## src/rtl/wb_pkg.sv

```systemverilog
// rtl/wb_pkg.sv - shared widths and load-queue entry type for the writeback unit
package wb_pkg;
  localparam int XLEN  = 32;
  localparam int AW    = 4;
  localparam int DEPTH = 4;

  typedef struct packed {
    logic            valid;
    logic [AW-1:0]   rd;
    logic [XLEN-1:0] data;
  } wb_entry_t;
endpackage

```

## src/rtl/regfile_writeback_unit_if.sv

```systemverilog
// rtl/regfile_writeback_unit_if.sv - ALU/load inputs, forwarding lookups and register-file write port
interface regfile_writeback_unit_if #(
  parameter int XLEN  = 32,
  parameter int AW    = 4,
  parameter int DEPTH = 4
);
  localparam int CW = $clog2(DEPTH) + 1;

  logic            alu_valid;
  logic [AW-1:0]   alu_rd;
  logic [XLEN-1:0] alu_data;
  logic            ld_valid;
  logic            ld_ready;
  logic [AW-1:0]   ld_rd;
  logic [XLEN-1:0] ld_data;
  logic [AW-1:0]   rs1_addr;
  logic [AW-1:0]   rs2_addr;
  logic            rs1_fwd_hit;
  logic [XLEN-1:0] rs1_fwd_data;
  logic            rs2_fwd_hit;
  logic [XLEN-1:0] rs2_fwd_data;
  logic [AW-1:0]   rd_addr;
  logic [XLEN-1:0] rd_data;
  logic [CW-1:0]   q_count;

  modport master (
    input  alu_valid, alu_rd, alu_data, ld_valid, ld_rd, ld_data, rs1_addr, rs2_addr,
    output ld_ready, rs1_fwd_hit, rs1_fwd_data, rs2_fwd_hit, rs2_fwd_data,
           rd_addr, rd_data, q_count
  );

  modport slave (
    output alu_valid, alu_rd, alu_data, ld_valid, ld_rd, ld_data, rs1_addr, rs2_addr,
    input  ld_ready, rs1_fwd_hit, rs1_fwd_data, rs2_fwd_hit, rs2_fwd_data,
           rd_addr, rd_data, q_count
  );
endinterface

```

## src/rtl/wb_load_queue.sv

```systemverilog
// rtl/wb_load_queue.sv - in-order load result buffer with WAW kill and youngest-match lookup
module wb_load_queue
  import wb_pkg::wb_entry_t;
#(
  parameter int XLEN  = wb_pkg::XLEN,
  parameter int AW    = wb_pkg::AW,
  parameter int DEPTH = wb_pkg::DEPTH,
  localparam int PW   = $clog2(DEPTH),
  localparam int CW   = PW + 1
) (
  input  logic            clk,
  input  logic            rst,
  input  logic            enq,
  input  logic [AW-1:0]   enq_rd,
  input  logic [XLEN-1:0] enq_data,
  input  logic            kill_en,
  input  logic [AW-1:0]   kill_rd,
  input  logic            pop,
  output wb_entry_t       head,
  output logic            full,
  output logic [CW-1:0]   count,
  input  logic [AW-1:0]   lk_addr [2],
  output logic            lk_hit  [2],
  output logic [XLEN-1:0] lk_data [2]
);
  wb_entry_t       mem [DEPTH];
  logic [PW-1:0]   hd;
  logic [PW-1:0]   tl;
  logic [PW-1:0]   idx;
  logic            do_enq;
  logic            do_pop;

  assign full   = (count == CW'(DEPTH));
  assign head   = mem[hd];
  assign do_enq = enq && !full;
  assign do_pop = pop && (count != '0);

  always_ff @(posedge clk) begin
    if (rst) begin
      hd    <= '0;
      tl    <= '0;
      count <= '0;
      for (int i = 0; i < DEPTH; i++) mem[i].valid <= 1'b0;
    end else begin
      if (kill_en) begin
        for (int i = 0; i < DEPTH; i++)
          if (mem[i].rd == kill_rd) mem[i].valid <= 1'b0;
      end
      // The load is older than a same-cycle ALU write, so it arrives already killed.
      if (do_enq) begin
        mem[tl] <= '{!(kill_en && kill_rd == enq_rd), enq_rd, enq_data};
        tl      <= tl + 1'b1;
      end
      if (do_pop) hd <= hd + 1'b1;
      count <= count + CW'(do_enq) - CW'(do_pop);
    end
  end

  // Walk oldest to youngest so the last match left standing is the youngest.
  always_comb begin
    idx = '0;
    for (int l = 0; l < 2; l++) begin
      lk_hit[l]  = 1'b0;
      lk_data[l] = '0;
      for (int i = 0; i < DEPTH; i++) begin
        idx = hd + PW'(i);
        if (CW'(i) < count && mem[idx].valid && lk_addr[l] != '0 && mem[idx].rd == lk_addr[l]) begin
          lk_hit[l]  = 1'b1;
          lk_data[l] = mem[idx].data;
        end
      end
    end
  end
endmodule

```

## src/rtl/regfile_writeback_unit.sv

```systemverilog
// rtl/regfile_writeback_unit.sv - merges ALU and load results into one register-file write port
module regfile_writeback_unit
  import wb_pkg::wb_entry_t;
#(
  parameter int XLEN  = wb_pkg::XLEN,
  parameter int AW    = wb_pkg::AW,
  parameter int DEPTH = wb_pkg::DEPTH
) (
  input  logic                      clk,
  input  logic                      rst,
  regfile_writeback_unit_if.master  bus
);
  localparam int CW = $clog2(DEPTH) + 1;

  wb_entry_t       head;
  logic            q_full;
  logic [CW-1:0]   q_cnt;
  logic            alu_wr;
  logic            head_wr;
  logic            enq;
  logic            pop;
  logic [AW-1:0]   lk_addr [2];
  logic            lk_hit  [2];
  logic [XLEN-1:0] lk_data [2];

  assign alu_wr  = bus.alu_valid && bus.alu_rd != '0;
  assign head_wr = (q_cnt != '0) && head.valid;
  // A killed head leaves regardless of ALU traffic; a live head waits for a free slot.
  assign pop     = (q_cnt != '0) && (!head.valid || !alu_wr);
  assign enq     = bus.ld_valid && !q_full && bus.ld_rd != '0;

  assign bus.ld_ready = !q_full;
  assign bus.q_count  = q_cnt;
  assign lk_addr[0]   = bus.rs1_addr;
  assign lk_addr[1]   = bus.rs2_addr;

  wb_load_queue #(.XLEN(XLEN), .AW(AW), .DEPTH(DEPTH)) u_queue (
    .clk      (clk),
    .rst      (rst),
    .enq      (enq),
    .enq_rd   (bus.ld_rd),
    .enq_data (bus.ld_data),
    .kill_en  (alu_wr),
    .kill_rd  (bus.alu_rd),
    .pop      (pop),
    .head     (head),
    .full     (q_full),
    .count    (q_cnt),
    .lk_addr  (lk_addr),
    .lk_hit   (lk_hit),
    .lk_data  (lk_data)
  );

  always_ff @(posedge clk) begin
    if (rst) begin
      bus.rd_addr <= '0;
      bus.rd_data <= '0;
    end else if (alu_wr) begin
      bus.rd_addr <= bus.alu_rd;
      bus.rd_data <= bus.alu_data;
    end else if (head_wr) begin
      bus.rd_addr <= head.rd;
      bus.rd_data <= head.data;
    end else begin
      bus.rd_addr <= '0;
    end
  end

  always_comb begin
    bus.rs1_fwd_hit  = 1'b0;
    bus.rs1_fwd_data = '0;
    if (bus.rs1_addr != '0) begin
      if (alu_wr && bus.alu_rd == bus.rs1_addr) begin
        bus.rs1_fwd_hit  = 1'b1;
        bus.rs1_fwd_data = bus.alu_data;
      end else if (bus.rd_addr == bus.rs1_addr) begin
        bus.rs1_fwd_hit  = 1'b1;
        bus.rs1_fwd_data = bus.rd_data;
      end else if (lk_hit[0]) begin
        bus.rs1_fwd_hit  = 1'b1;
        bus.rs1_fwd_data = lk_data[0];
      end
    end
  end

  always_comb begin
    bus.rs2_fwd_hit  = 1'b0;
    bus.rs2_fwd_data = '0;
    if (bus.rs2_addr != '0) begin
      if (alu_wr && bus.alu_rd == bus.rs2_addr) begin
        bus.rs2_fwd_hit  = 1'b1;
        bus.rs2_fwd_data = bus.alu_data;
      end else if (bus.rd_addr == bus.rs2_addr) begin
        bus.rs2_fwd_hit  = 1'b1;
        bus.rs2_fwd_data = bus.rd_data;
      end else if (lk_hit[1]) begin
        bus.rs2_fwd_hit  = 1'b1;
        bus.rs2_fwd_data = lk_data[1];
      end
    end
  end
endmodule

```

## src/flat_wrapper.sv

```systemverilog
// flat-port wrapper written by rule: the top's interface ports become plain ports
module regfile_writeback_unit_flat import wb_pkg::wb_entry_t;
#(
  parameter int XLEN  = wb_pkg::XLEN,
  parameter int AW    = wb_pkg::AW,
  parameter int DEPTH = wb_pkg::DEPTH
)
  (clk, rst, bus_alu_valid, bus_alu_rd, bus_alu_data, bus_ld_valid, bus_ld_rd, bus_ld_data, bus_rs1_addr, bus_rs2_addr, bus_ld_ready, bus_rs1_fwd_hit, bus_rs1_fwd_data, bus_rs2_fwd_hit, bus_rs2_fwd_data, bus_rd_addr, bus_rd_data, bus_q_count);
  regfile_writeback_unit_if #(.XLEN(XLEN), .AW(AW), .DEPTH(DEPTH)) bus_i ();
  input  logic clk;
  input  logic rst;
  input wire logic [$bits(bus_i.alu_valid)-1:0] bus_alu_valid;
  input wire logic [$bits(bus_i.alu_rd)-1:0] bus_alu_rd;
  input wire logic [$bits(bus_i.alu_data)-1:0] bus_alu_data;
  input wire logic [$bits(bus_i.ld_valid)-1:0] bus_ld_valid;
  input wire logic [$bits(bus_i.ld_rd)-1:0] bus_ld_rd;
  input wire logic [$bits(bus_i.ld_data)-1:0] bus_ld_data;
  input wire logic [$bits(bus_i.rs1_addr)-1:0] bus_rs1_addr;
  input wire logic [$bits(bus_i.rs2_addr)-1:0] bus_rs2_addr;
  output wire logic [$bits(bus_i.ld_ready)-1:0] bus_ld_ready;
  output wire logic [$bits(bus_i.rs1_fwd_hit)-1:0] bus_rs1_fwd_hit;
  output wire logic [$bits(bus_i.rs1_fwd_data)-1:0] bus_rs1_fwd_data;
  output wire logic [$bits(bus_i.rs2_fwd_hit)-1:0] bus_rs2_fwd_hit;
  output wire logic [$bits(bus_i.rs2_fwd_data)-1:0] bus_rs2_fwd_data;
  output wire logic [$bits(bus_i.rd_addr)-1:0] bus_rd_addr;
  output wire logic [$bits(bus_i.rd_data)-1:0] bus_rd_data;
  output wire logic [$bits(bus_i.q_count)-1:0] bus_q_count;
  assign bus_i.alu_valid = bus_alu_valid;
  assign bus_i.alu_rd = bus_alu_rd;
  assign bus_i.alu_data = bus_alu_data;
  assign bus_i.ld_valid = bus_ld_valid;
  assign bus_i.ld_rd = bus_ld_rd;
  assign bus_i.ld_data = bus_ld_data;
  assign bus_i.rs1_addr = bus_rs1_addr;
  assign bus_i.rs2_addr = bus_rs2_addr;
  assign bus_ld_ready = bus_i.ld_ready;
  assign bus_rs1_fwd_hit = bus_i.rs1_fwd_hit;
  assign bus_rs1_fwd_data = bus_i.rs1_fwd_data;
  assign bus_rs2_fwd_hit = bus_i.rs2_fwd_hit;
  assign bus_rs2_fwd_data = bus_i.rs2_fwd_data;
  assign bus_rd_addr = bus_i.rd_addr;
  assign bus_rd_data = bus_i.rd_data;
  assign bus_q_count = bus_i.q_count;
  regfile_writeback_unit #(.XLEN(XLEN), .AW(AW), .DEPTH(DEPTH)) u_core (.clk(clk), .rst(rst), .bus(bus_i));
endmodule
```

## config.mk

```make
export PLATFORM = ihp-sg13g2
export DESIGN_NAME = regfile_writeback_unit_flat
export DESIGN_NICKNAME = d
export VERILOG_FILES = /design/src/rtl/wb_pkg.sv /design/src/rtl/regfile_writeback_unit_if.sv /design/src/rtl/wb_load_queue.sv /design/src/rtl/regfile_writeback_unit.sv /design/src/flat_wrapper.sv
export SDC_FILE = /design/constraint.sdc
export NUM_CORES = 1
export LEC_CHECK = 0
export BUFFER_PORTS_ARGS = -buffer_cell sg13g2_buf_4
export CAP_MARGIN = 20
export CORE_MARGIN = 24
export CORE_UTILIZATION = 40
export CTS_BUF_LIST = sg13g2_buf_16
export DETAILED_ROUTE_END_ITERATION = 6
export GPL_TIMING_DRIVEN = 1
export PLACE_DENSITY = 0.58
export RECOVER_POWER = 50
export SYNTH_ARGS = -nofsm -noshare
export SYNTH_HDL_FRONTEND = slang
export SYNTH_SLANG_ARGS = --single-unit
```

## constraint.sdc

```tcl
create_clock -name clk -period 4.2 [get_ports clk]
set_input_delay 0.63 -clock clk [delete_from_list [all_inputs] [get_ports clk]]
set_output_delay 0.63 -clock clk [all_outputs]
set_load 0.005 [all_outputs]
```

==> results of run 1 <==
[metrics by stage]
step	setup slack [ns]	hold slack, ns	instances	utilization (%)	instance area [um^2]
floorplan	1.90	0.317	2103	-	32500
global placement	0.820	0.329	2297	44.3	34100
detailed placement	0.786	0.335	2297	44.3	34100
CTS	0.599	0.342	2347	47.2	36300
global route	0.232	0.351	2347	47.2	36300
finish	0.425	0.342	2347	47.2	36300
[sequential cells by signal, summed over array words and instances, names as in the netlist, named ones only]
signal                flops
u_core.bus.rd_addr        4
u_core.u_queue.mem      148
u_core.bus.rd_data       32
u_core.u_queue.tl         2
u_core.u_queue.count      3
u_core.u_queue.hd         2
[final cells by class]
class	instances	area (um^2)	share of cell area [%]
Sequential cell	193	9450	26.1
Tie cell	193	1400	3.86
Timing Repair Buffer	451	4650	12.8
Inverter	3	16.3	0.0450
Clock inverter	1	5.44	0.0150
Clock buffer	49	2220	6.12
Multi-Input combinational cell	1457	18500	51.1
[routing by layer]
layer,vias to the layer above,share of wire [%]
Metal5,-,0.20
Metal4,27,5.5
Metal3,781,49
Metal2,7802,46
Metal1,7944,-
[worst reg2reg max path: cells and delay by family (launching register included)]
kind / cells / stage delay, ns
simple gates: 3 / 0.55
buf+inv: 3 / 0.77
compound gates: 1 / 0.44
mux: 1 / 0.20
flops: 1 / 0.20
[synth_stat cells, drive strengths merged]
library cell | count | share of area [%]
mux4 | 84 | 10
buf | 257 | 10
or4 | 2 | 0.093
and4 | 2 | 0.093
nor2 | 218 | 5.1
tiehi | 1 | 0.023
nand4 | 15 | 0.52
or2 | 8 | 0.23
and3 | 2 | 0.082
a221oi | 131 | 6.1
mux2 | 212 | 12
a22oi | 34 | 1.2
nor3 | 167 | 4.9
nand3 | 39 | 1.1
or3 | 3 | 0.12
a21oi | 40 | 1.2
nor2b | 67 | 2.0
nor4 | 7 | 0.38
inv | 3 | 0.052
o21ai | 198 | 5.8
nand2b | 1 | 0.029
and2 | 69 | 2.0
xnor2 | 50 | 2.3
xor2 | 22 | 1.0
nand2 | 49 | 1.2
a21o | 3 | 0.12
nand3b | 34 | 1.4
dfrbpq | 193 | 30
[power by group]
group          switching (W)  internal [W]
combinational        0.00195       0.00204
clock               0.000690       0.00169
sequential          0.000500       0.00338
[worst max path at each step]
stage                      endpoint  slack (ns)  cells past startpoint
2_1_floorplan  bus_rs2_fwd_data[10]        1.90                     10
3_3_place_gp   bus_rs1_fwd_data[17]        0.82                     12
3_5_place_dp   bus_rs1_fwd_data[17]        0.79                     12
4_1_cts        bus_rs1_fwd_data[19]        0.60                     11
5_1_grt        bus_rs1_fwd_data[14]        0.23                     14
6_report       bus_rs1_fwd_data[25]        0.43                     14
[cells by family (layout without fill, tap and decap cells)]
logic type | Yosys count | after routing | share of synthesized area (%)
AO/OA/AOI/OAI | 406 | 406 | 14.4
XOR/XNOR | 72 | 72 | 3.36
buffers and inverters | 260 | 504 | 10.0
flip-flops | 193 | 193 | 30.4
multiplexers | 296 | 296 | 22.6
other | 1 | 193 | 0.0233
AND/OR/NAND/NOR | 683 | 683 | 19.2
==> flow_summary.yaml, run 1 <==
run_status:
  violations: "max-fanout violations"
  status: "finished with violations"
synthesis:
  synth_cell_type_count: 38
  syn_area_um2: 31100
  synth.yosys.seq_area_share_pct: 30.4
  synthesis.yosys.warnings: 1
  yosys_register_bits: 193
  synth_cells: 1911
  syn_area_per_cell_um2: 16.3
clocking:
  clock_latency_ns: 0.30
  postCtsSetupBuffers: 0
  maximum_level_of_the_cts_h_tree: 5
  library_cell_used_as_clock_root_buffer: "buf_16"
  post_cts_resize_count: 0
  clock_sink_count: 193
  max-clock-path-buffers: 3
  cts_tree: "built"
  clkSlewWorstSetupHoldPaths_ns: 0.02
  cts.hold.buffers_added: 0
  num_cts_buffers: 49
die:
  std_cell_rows: 73
  core_area_um2: 77000
  die_h_um: 327
  start_util_pct: 40.5
  ios: 190
  fp.dieArea_um2: 107000
  die_w_um: 327
  nWellTaps: 0
sta:
  post-route-min-period_ns: 3.77
  timing.fmax_ghz: 0.265
  drv_fanout: 1
  max_slew.worst_pin.slew_ns: 0.658
  hold_viol: 0
  report.final.setup_viol: 0
  post-route-period-util_pct: 89.9
  finalSetupTns_ns: 0
  timing_max_transition_violations_final: 0
  rsz_0062_raised_after_global_routing: "false"
  maxSlewHeadroom_pct: 73.7
  finalClockSkew_ns: 0.00942
finish:
  n_antenna_cell: 0
  most_frequent_standard_cell_in_the_layout_excluding_fill_and_tap_cells: "buf_1"
  syn2layout_area_growth_pct: 16.6
  layout.filler_cells: 4534
  layout-drive-gt1-share_pct: 9.03
  final_nets: 2432
  mostFrequentLayoutCells: "258 x buf_1, 217 x nor2_1, 212 x mux2_1"
grt:
  groute.layer.metal2.usage_pct: 24.2
  metal3_usage_pct: 18.9
  grt_max_degree: 17
  grt_antenna_before_repair: 0
  overall_routing_resource_usage_pct: 10.8
  grt_first_pass_wirelength_um: 131000
  grt_util_metal4_pct: 0.505
  final_global_route_overflow_total: 0
  grt_most_used_layer: "Metal2"
  first_global_vias: 16600
setup_path:
  reg2regPathDepth: 8
  slowest_stage: "buf_1"
  cpMostUsedCell: "buf_1"
  crit_buf_inv: 8
  critical_path.max_stage_delay_ns: 0.27
  critical_path.reg2reg.startpoint: "u_core.u_queue.count[0]"
  critical_path_arrival_ns: 3.14
  path_cells: "dlygate4sd2_1, buf_1, nor4_1, nand2b_1, buf_1, buf_1, buf_1, buf_1, buf_1, nor3_1, a221oi_1, nand3_1, o21ai_1, buf_4"
  start_kind: "input pin"
  timing.reg2reg.setup_slack_ns: 1.92
  startpoint: "bus_alu_rd[3]"
  critPathCaptureType: "output port"
  timing.critical_path.max_delay_family: "buffers and inverters"
  worst_ep_required_time_ns: 3.57
  reg2reg_to: "u_core.u_queue.mem[2][33]"
  worstSetupPathType: "in -> out"
  worst-path-max-fanout: 8
detailed_routing:
  wl_metal2_um: 41100
  route.metal4.wl_um: 4920
  drt-wirelength-per-cell_um: 38.3
  drt_first_pass_iters: 5
  drc_errors: 0
  drt_first_iter_violations: 1110
  final_antenna_net_count: 0
  wl_metal3_um: 43700
  vias_per_cell: 7.05
  drt_wl_total_um: 90000
  via_count: 16600
placement:
  globalplace.congestion: 0.586
  post_dp_hpwl_um: 72100
  place.port_buffers: 189
worst_hold_path:
  hold_path_end: "u_core.u_queue.mem[3][27]"
  hp-class: "reg -> reg"
  holdCritStartpoint: "u_core.u_queue.mem[3][27]"
  hold_depth: 1
pwr:
  power-per-cell-area_nw_per_um2: 283
  power.total_w: 0.0103
  leakage_nw: 2760
  irDropWorstVdd_v: 0.00594
flow_run:
  max_cap_viol_count: 0
No activity file was read; power rests on OpenSTA's default activity.
==> run 2, diff against run 1 <==
==> constraint.sdc (replaced) <==
create_clock -name clk -period 4.5 [get_ports clk]
set_input_delay 0.9 -clock clk [delete_from_list [all_inputs] [get_ports clk]]
set_output_delay 0.9 -clock clk [all_outputs]
set_load 0.005 [all_outputs]
==> flow_summary.yaml, run 2 (synthesized netlist as in run 1, its figures left out) <==
die:
  nWellTaps: 0
  die_w_um: 327
  die_h_um: 327
  start_util_pct: 40.5
  core_area_um2: 77000
  fp.dieArea_um2: 107000
  std_cell_rows: 73
  ios: 190
clocking:
  clock_sink_count: 193
  max-clock-path-buffers: 3
  clock_latency_ns: 0.30
  post_cts_resize_count: 0
  clkSlewWorstSetupHoldPaths_ns: 0.02
  maximum_level_of_the_cts_h_tree: 5
  cts.hold.buffers_added: 0
  library_cell_used_as_clock_root_buffer: "buf_16"
  cts_tree: "built"
  num_cts_buffers: 49
  postCtsSetupBuffers: 0
placement:
  post_dp_hpwl_um: 73900
  globalplace.congestion: 0.590
  cell_count_after_placement: 2308
  placement_setup_slack_ns: 0.602
  place.port_buffers: 189
run_status:
  violations: "max-fanout violations"
  status: "finished with violations"
sta:
  maxSlewHeadroom_pct: 67.6
  drv_fanout: 1
  max_slew.worst_pin.slew_ns: 0.811
  post-route-min-period_ns: 4.03
  rsz_0062_raised_after_global_routing: "false"
  finalClockSkew_ns: 0.00597
  layout_setup_ws_ns: 0.470
  hold_viol: 0
  finalSetupTns_ns: 0
  timing.fmax_ghz: 0.248
  post-route-period-util_pct: 89.6
  report.final.setup_viol: 0
  timing_max_transition_violations_final: 0
pwr:
  power-per-cell-area_nw_per_um2: 264
  irDropWorstVdd_v: 0.00717
  leakage_nw: 2750
finish:
  regArea_um2: 9450
  largest_register_ffs: 148
  syn2layout_area_growth_pct: 16.8
  finish.cell_count_without_fillers: 2358
  layout.filler_cells: 4566
  most_flops_register: "u_core.u_queue.mem"
  multi_input_comb_area_um2: 18500
  finish.utilization_pct: 47.2
  n_antenna_cell: 0
  layout-drive-gt1-share_pct: 9.03
  most_frequent_standard_cell_in_the_layout_excluding_fill_and_tap_cells: "buf_1"
  mostFrequentLayoutCells: "270 x buf_1, 217 x nor2_1, 212 x mux2_1"
  final_nets: 2443
  largest_registers: "u_core.u_queue.mem: 148 flops, u_core.bus.rd_data: 32 flops, u_core.bus.rd_addr: 4 flops"
detailed_routing:
  drc_errors: 0
  drt_first_pass_iters: 5
  final_antenna_net_count: 0
  via_count: 16800
  drt_wl_total_um: 91900
  vias_per_cell: 7.11
  drt_first_iter_violations: 1205
  drt-wirelength-per-cell_um: 39.0
setup_path:
  critical_path_arrival_ns: 3.13
  critPathCaptureType: "output port"
  start_kind: "flip-flop"
  worst-path-max-fanout: 8
  worstSetupPathType: "reg -> out"
  worst_ep_required_time_ns: 3.60
grt:
  grt_first_pass_wirelength_um: 133000
  final_global_route_overflow_total: 0
  overall_routing_resource_usage_pct: 11.0
  first_global_vias: 16500
  grt_max_degree: 17
  grt_antenna_before_repair: 0
flow_run:
  max_cap_viol_count: 0
worst_hold_path:
  hp-class: "reg -> reg"
-- run 2: cell count changes in the layout (fill, tap and decap cells not counted), sizes merged --
| cell | before | now |
|---|---|---|
| buf | 460 | 473 |
| dlygate4sd2 | 40 | 38 |
-- run 2: stage by stage --
step                total power, W  hold slack (ns)  instance area, um^2
floorplan                  0.00639            0.317                32500
global placement           0.00723            0.331                34200
detailed placement         0.00731            0.336                34200
CTS                        0.00957            0.344                36400
global route                0.0100            0.354                36400
finish                     0.00959            0.339                36400
-- run 2: power by group --
group / switching, W / internal (W) / total (W)
combinational: 0.00183 / 0.00191 / 0.00373
clock: 0.000660 / 0.00158 / 0.00224
sequential: 0.000462 / 0.00315 / 0.00361
-- run 2: critical path, stage by stage, from the launching register on --
cell,delay (ns)
dfrbpq_1,0.30
buf_2,0.24
buf_1,0.28
mux4_1,0.23
and2_1,0.15
nand4_1,0.68
buf_1,0.26
buf_1,0.16
nor3_1,0.15
o21ai_1,0.10
o21ai_1,0.11
buf_4,0.15
-- run 2: final timing paths --
path | start | end | slack, ns | cells after the start
hold reg to reg | u_core.u_queue.mem[2][14] | u_core.u_queue.mem[2][14] | 0.34 | 1
hold / removal | u_core.u_queue.mem[2][14] | u_core.u_queue.mem[2][14] | 0.34 | 1
setup / recovery | u_core.u_queue.hd[0] | bus_rs2_fwd_data[4] | 0.47 | 11
setup reg to reg | flip-flop | u_core.bus.rd_data[22] | 2.12 | 7
-- run 2: area by class of cell --
cell class | count | share of cell area (%)
clock inverter | 1 | 0.0150
tie | 193 | 3.85
inverter | 3 | 0.0449
clock buffer | 49 | 6.11
multi-input combinational | 1457 | 51.0
timing repair buffer | 462 | 13.0
sequential | 193 | 26.0
-- run 2: layer usage --
layer   global-route usage [%]  wire, um
Metal2                    25.2     42400
Metal3                    19.0     43700
Metal4                   0.465      5470
Metal5                  0.0319       300
==> run 3, diff against run 2 <==
--- a/config.mk
+++ b/config.mk
@@ -5,7 +5,7 @@
 export SDC_FILE = /design/constraint.sdc
 export NUM_CORES = 1
 export LEC_CHECK = 0
-export BUFFER_PORTS_ARGS = -buffer_cell sg13g2_buf_4
+export BUFFER_PORTS_ARGS = -buffer_cell sg13g2_buf_2
 export CAP_MARGIN = 20
 export CORE_MARGIN = 24
 export CORE_UTILIZATION = 40
==> flow_summary.yaml, run 3 (synthesized netlist as in run 1, its figures left out) <==
run_status:
  status: "finished with violations"
  violations: "max-fanout violations"
finish:
  regArea_um2: 9450
  syn2layout_area_growth_pct: 13.3
  largest_register_ffs: 148
  most_flops_register: "u_core.u_queue.mem"
  layout.filler_cells: 4645
  layout-drive-gt1-share_pct: 9.08
  n_antenna_cell: 0
  most_frequent_standard_cell_in_the_layout_excluding_fill_and_tap_cells: "buf_1"
  multi_input_comb_area_um2: 18500
  largest_registers: "u_core.u_queue.mem: 148 flops, u_core.bus.rd_data: 32 flops, u_core.bus.rd_addr: 4 flops"
  final_nets: 2441
  mostFrequentLayoutCells: "305 x buf_1, 217 x nor2_1, 212 x mux2_1"
  finish.cell_count_without_fillers: 2356
grt:
  grt_first_pass_wirelength_um: 131000
  grt_antenna_before_repair: 0
  first_global_vias: 16700
  grt_max_degree: 17
  overall_routing_resource_usage_pct: 10.8
  final_global_route_overflow_total: 0
sta:
  finalClockSkew_ns: 0.00938
  report.final.setup_viol: 0
  post-route-min-period_ns: 3.96
  max_slew.worst_pin.slew_ns: 0.734
  post-route-period-util_pct: 87.9
  timing_max_transition_violations_final: 0
  drv_fanout: 1
  maxSlewHeadroom_pct: 70.7
  rsz_0062_raised_after_global_routing: "false"
  hold_viol: 0
  finalSetupTns_ns: 0
  timing.fmax_ghz: 0.253
die:
  start_util_pct: 40.5
  ios: 190
  nWellTaps: 0
  fp.dieArea_um2: 107000
  std_cell_rows: 73
  core_area_um2: 77000
  die_w_um: 327
  die_h_um: 327
clocking:
  cts.hold.buffers_added: 0
  clkSlewWorstSetupHoldPaths_ns: 0.02
  cts_tree: "built"
  clock_sink_count: 193
  num_cts_buffers: 49
  max-clock-path-buffers: 3
  clock_latency_ns: 0.30
  post_cts_resize_count: 0
  postCtsSetupBuffers: 0
  library_cell_used_as_clock_root_buffer: "buf_16"
  maximum_level_of_the_cts_h_tree: 5
detailed_routing:
  drt_wl_total_um: 90100
  drt_first_iter_violations: 1097
  drt_first_pass_iters: 5
  drc_errors: 0
  drt-wirelength-per-cell_um: 38.3
  final_antenna_net_count: 0
  via_count: 16700
  vias_per_cell: 7.07
setup_path:
  critical_path_arrival_ns: 3.06
  worstSetupPathType: "in -> out"
  worst-path-max-fanout: 8
  worst_ep_required_time_ns: 3.60
  critPathCaptureType: "output port"
  start_kind: "input pin"
pwr:
  power-per-cell-area_nw_per_um2: 270
  leakage_nw: 2800
  irDropWorstVdd_v: 0.00378
placement:
  post_dp_hpwl_um: 72400
  cell_count_after_placement: 2306
  globalplace.congestion: 0.566
  place.port_buffers: 189
worst_hold_path:
  hp-class: "reg -> reg"
flow_run:
  max_cap_viol_count: 0
run 3: cell types whose count changed in the layout (fill, tap and decap cells not counted):
cell           before  now
buf_2               6  155
buf_4             148    0
dlygate4sd2_1      38    0
buf_1             270  305
run 3: cell type report:
cell class / count / share of cell area, %
Multi-Input combinational cell: 1457 / 52.6
Timing Repair Buffer: 460 / 10.3
Inverter: 3 / 0.0463
Sequential cell: 193 / 26.8
Clock inverter: 1 / 0.0154
Tie cell: 193 / 3.97
Clock buffer: 49 / 6.30
run 3: per-stage QoR:
stage               hold slack (ns)  worst slack, ns  util, %  cell area, um^2  total power [W]
floorplan                     0.317             1.66        -            32500          0.00639
global placement              0.333            0.700     43.0            33100          0.00719
detailed placement            0.336            0.686     43.0            33100          0.00724
CTS                           0.343            0.646     45.9            35400          0.00950
global route                  0.356            0.447     45.8            35300          0.00994
finish                        0.341            0.544     45.8            35300          0.00952
run 3: metal layers:
layer / vias up / global-route usage, % / wire length (um)
Metal5: - / 0.0926 / 458
Metal4: 39 / 0.453 / 4950
Metal3: 802 / 18.7 / 43100
Metal2: 7856 / 24.5 / 41600
Metal1: 7965 / - / -
run 3: worst max-delay path: stages:
cell and delay (ns):
buf_1 0.07, nor4_1 0.23, nand2b_1 0.20, buf_1 0.23
buf_1 0.22, buf_1 0.17, buf_1 0.15, buf_1 0.14
nor3_1 0.07, a221oi_1 0.20, nand3_1 0.14, o21ai_1 0.21
buf_2 0.14
run 3: final timing paths:
check	startpoint	end	slack, ns	cells past startpoint
worst min-delay path	u_core.u_queue.mem[2][14]	u_core.u_queue.mem[2][14]	0.34	1
worst max-delay path	bus_alu_rd[0]	bus_rs1_fwd_data[22]	0.54	13
worst max register to register	u_core.u_queue.count[0]	u_core.u_queue.mem[2][28]	2.05	8
worst min register to register	u_core.u_queue.mem[2][14]	u_core.u_queue.mem[2][14]	0.34	1
run 3: where the power goes:
part	switching (W)	internal [W]
registers	0.000461	0.00315
logic	0.00183	0.00184
clock network	0.000646	0.00158
total	0.00294	0.00657
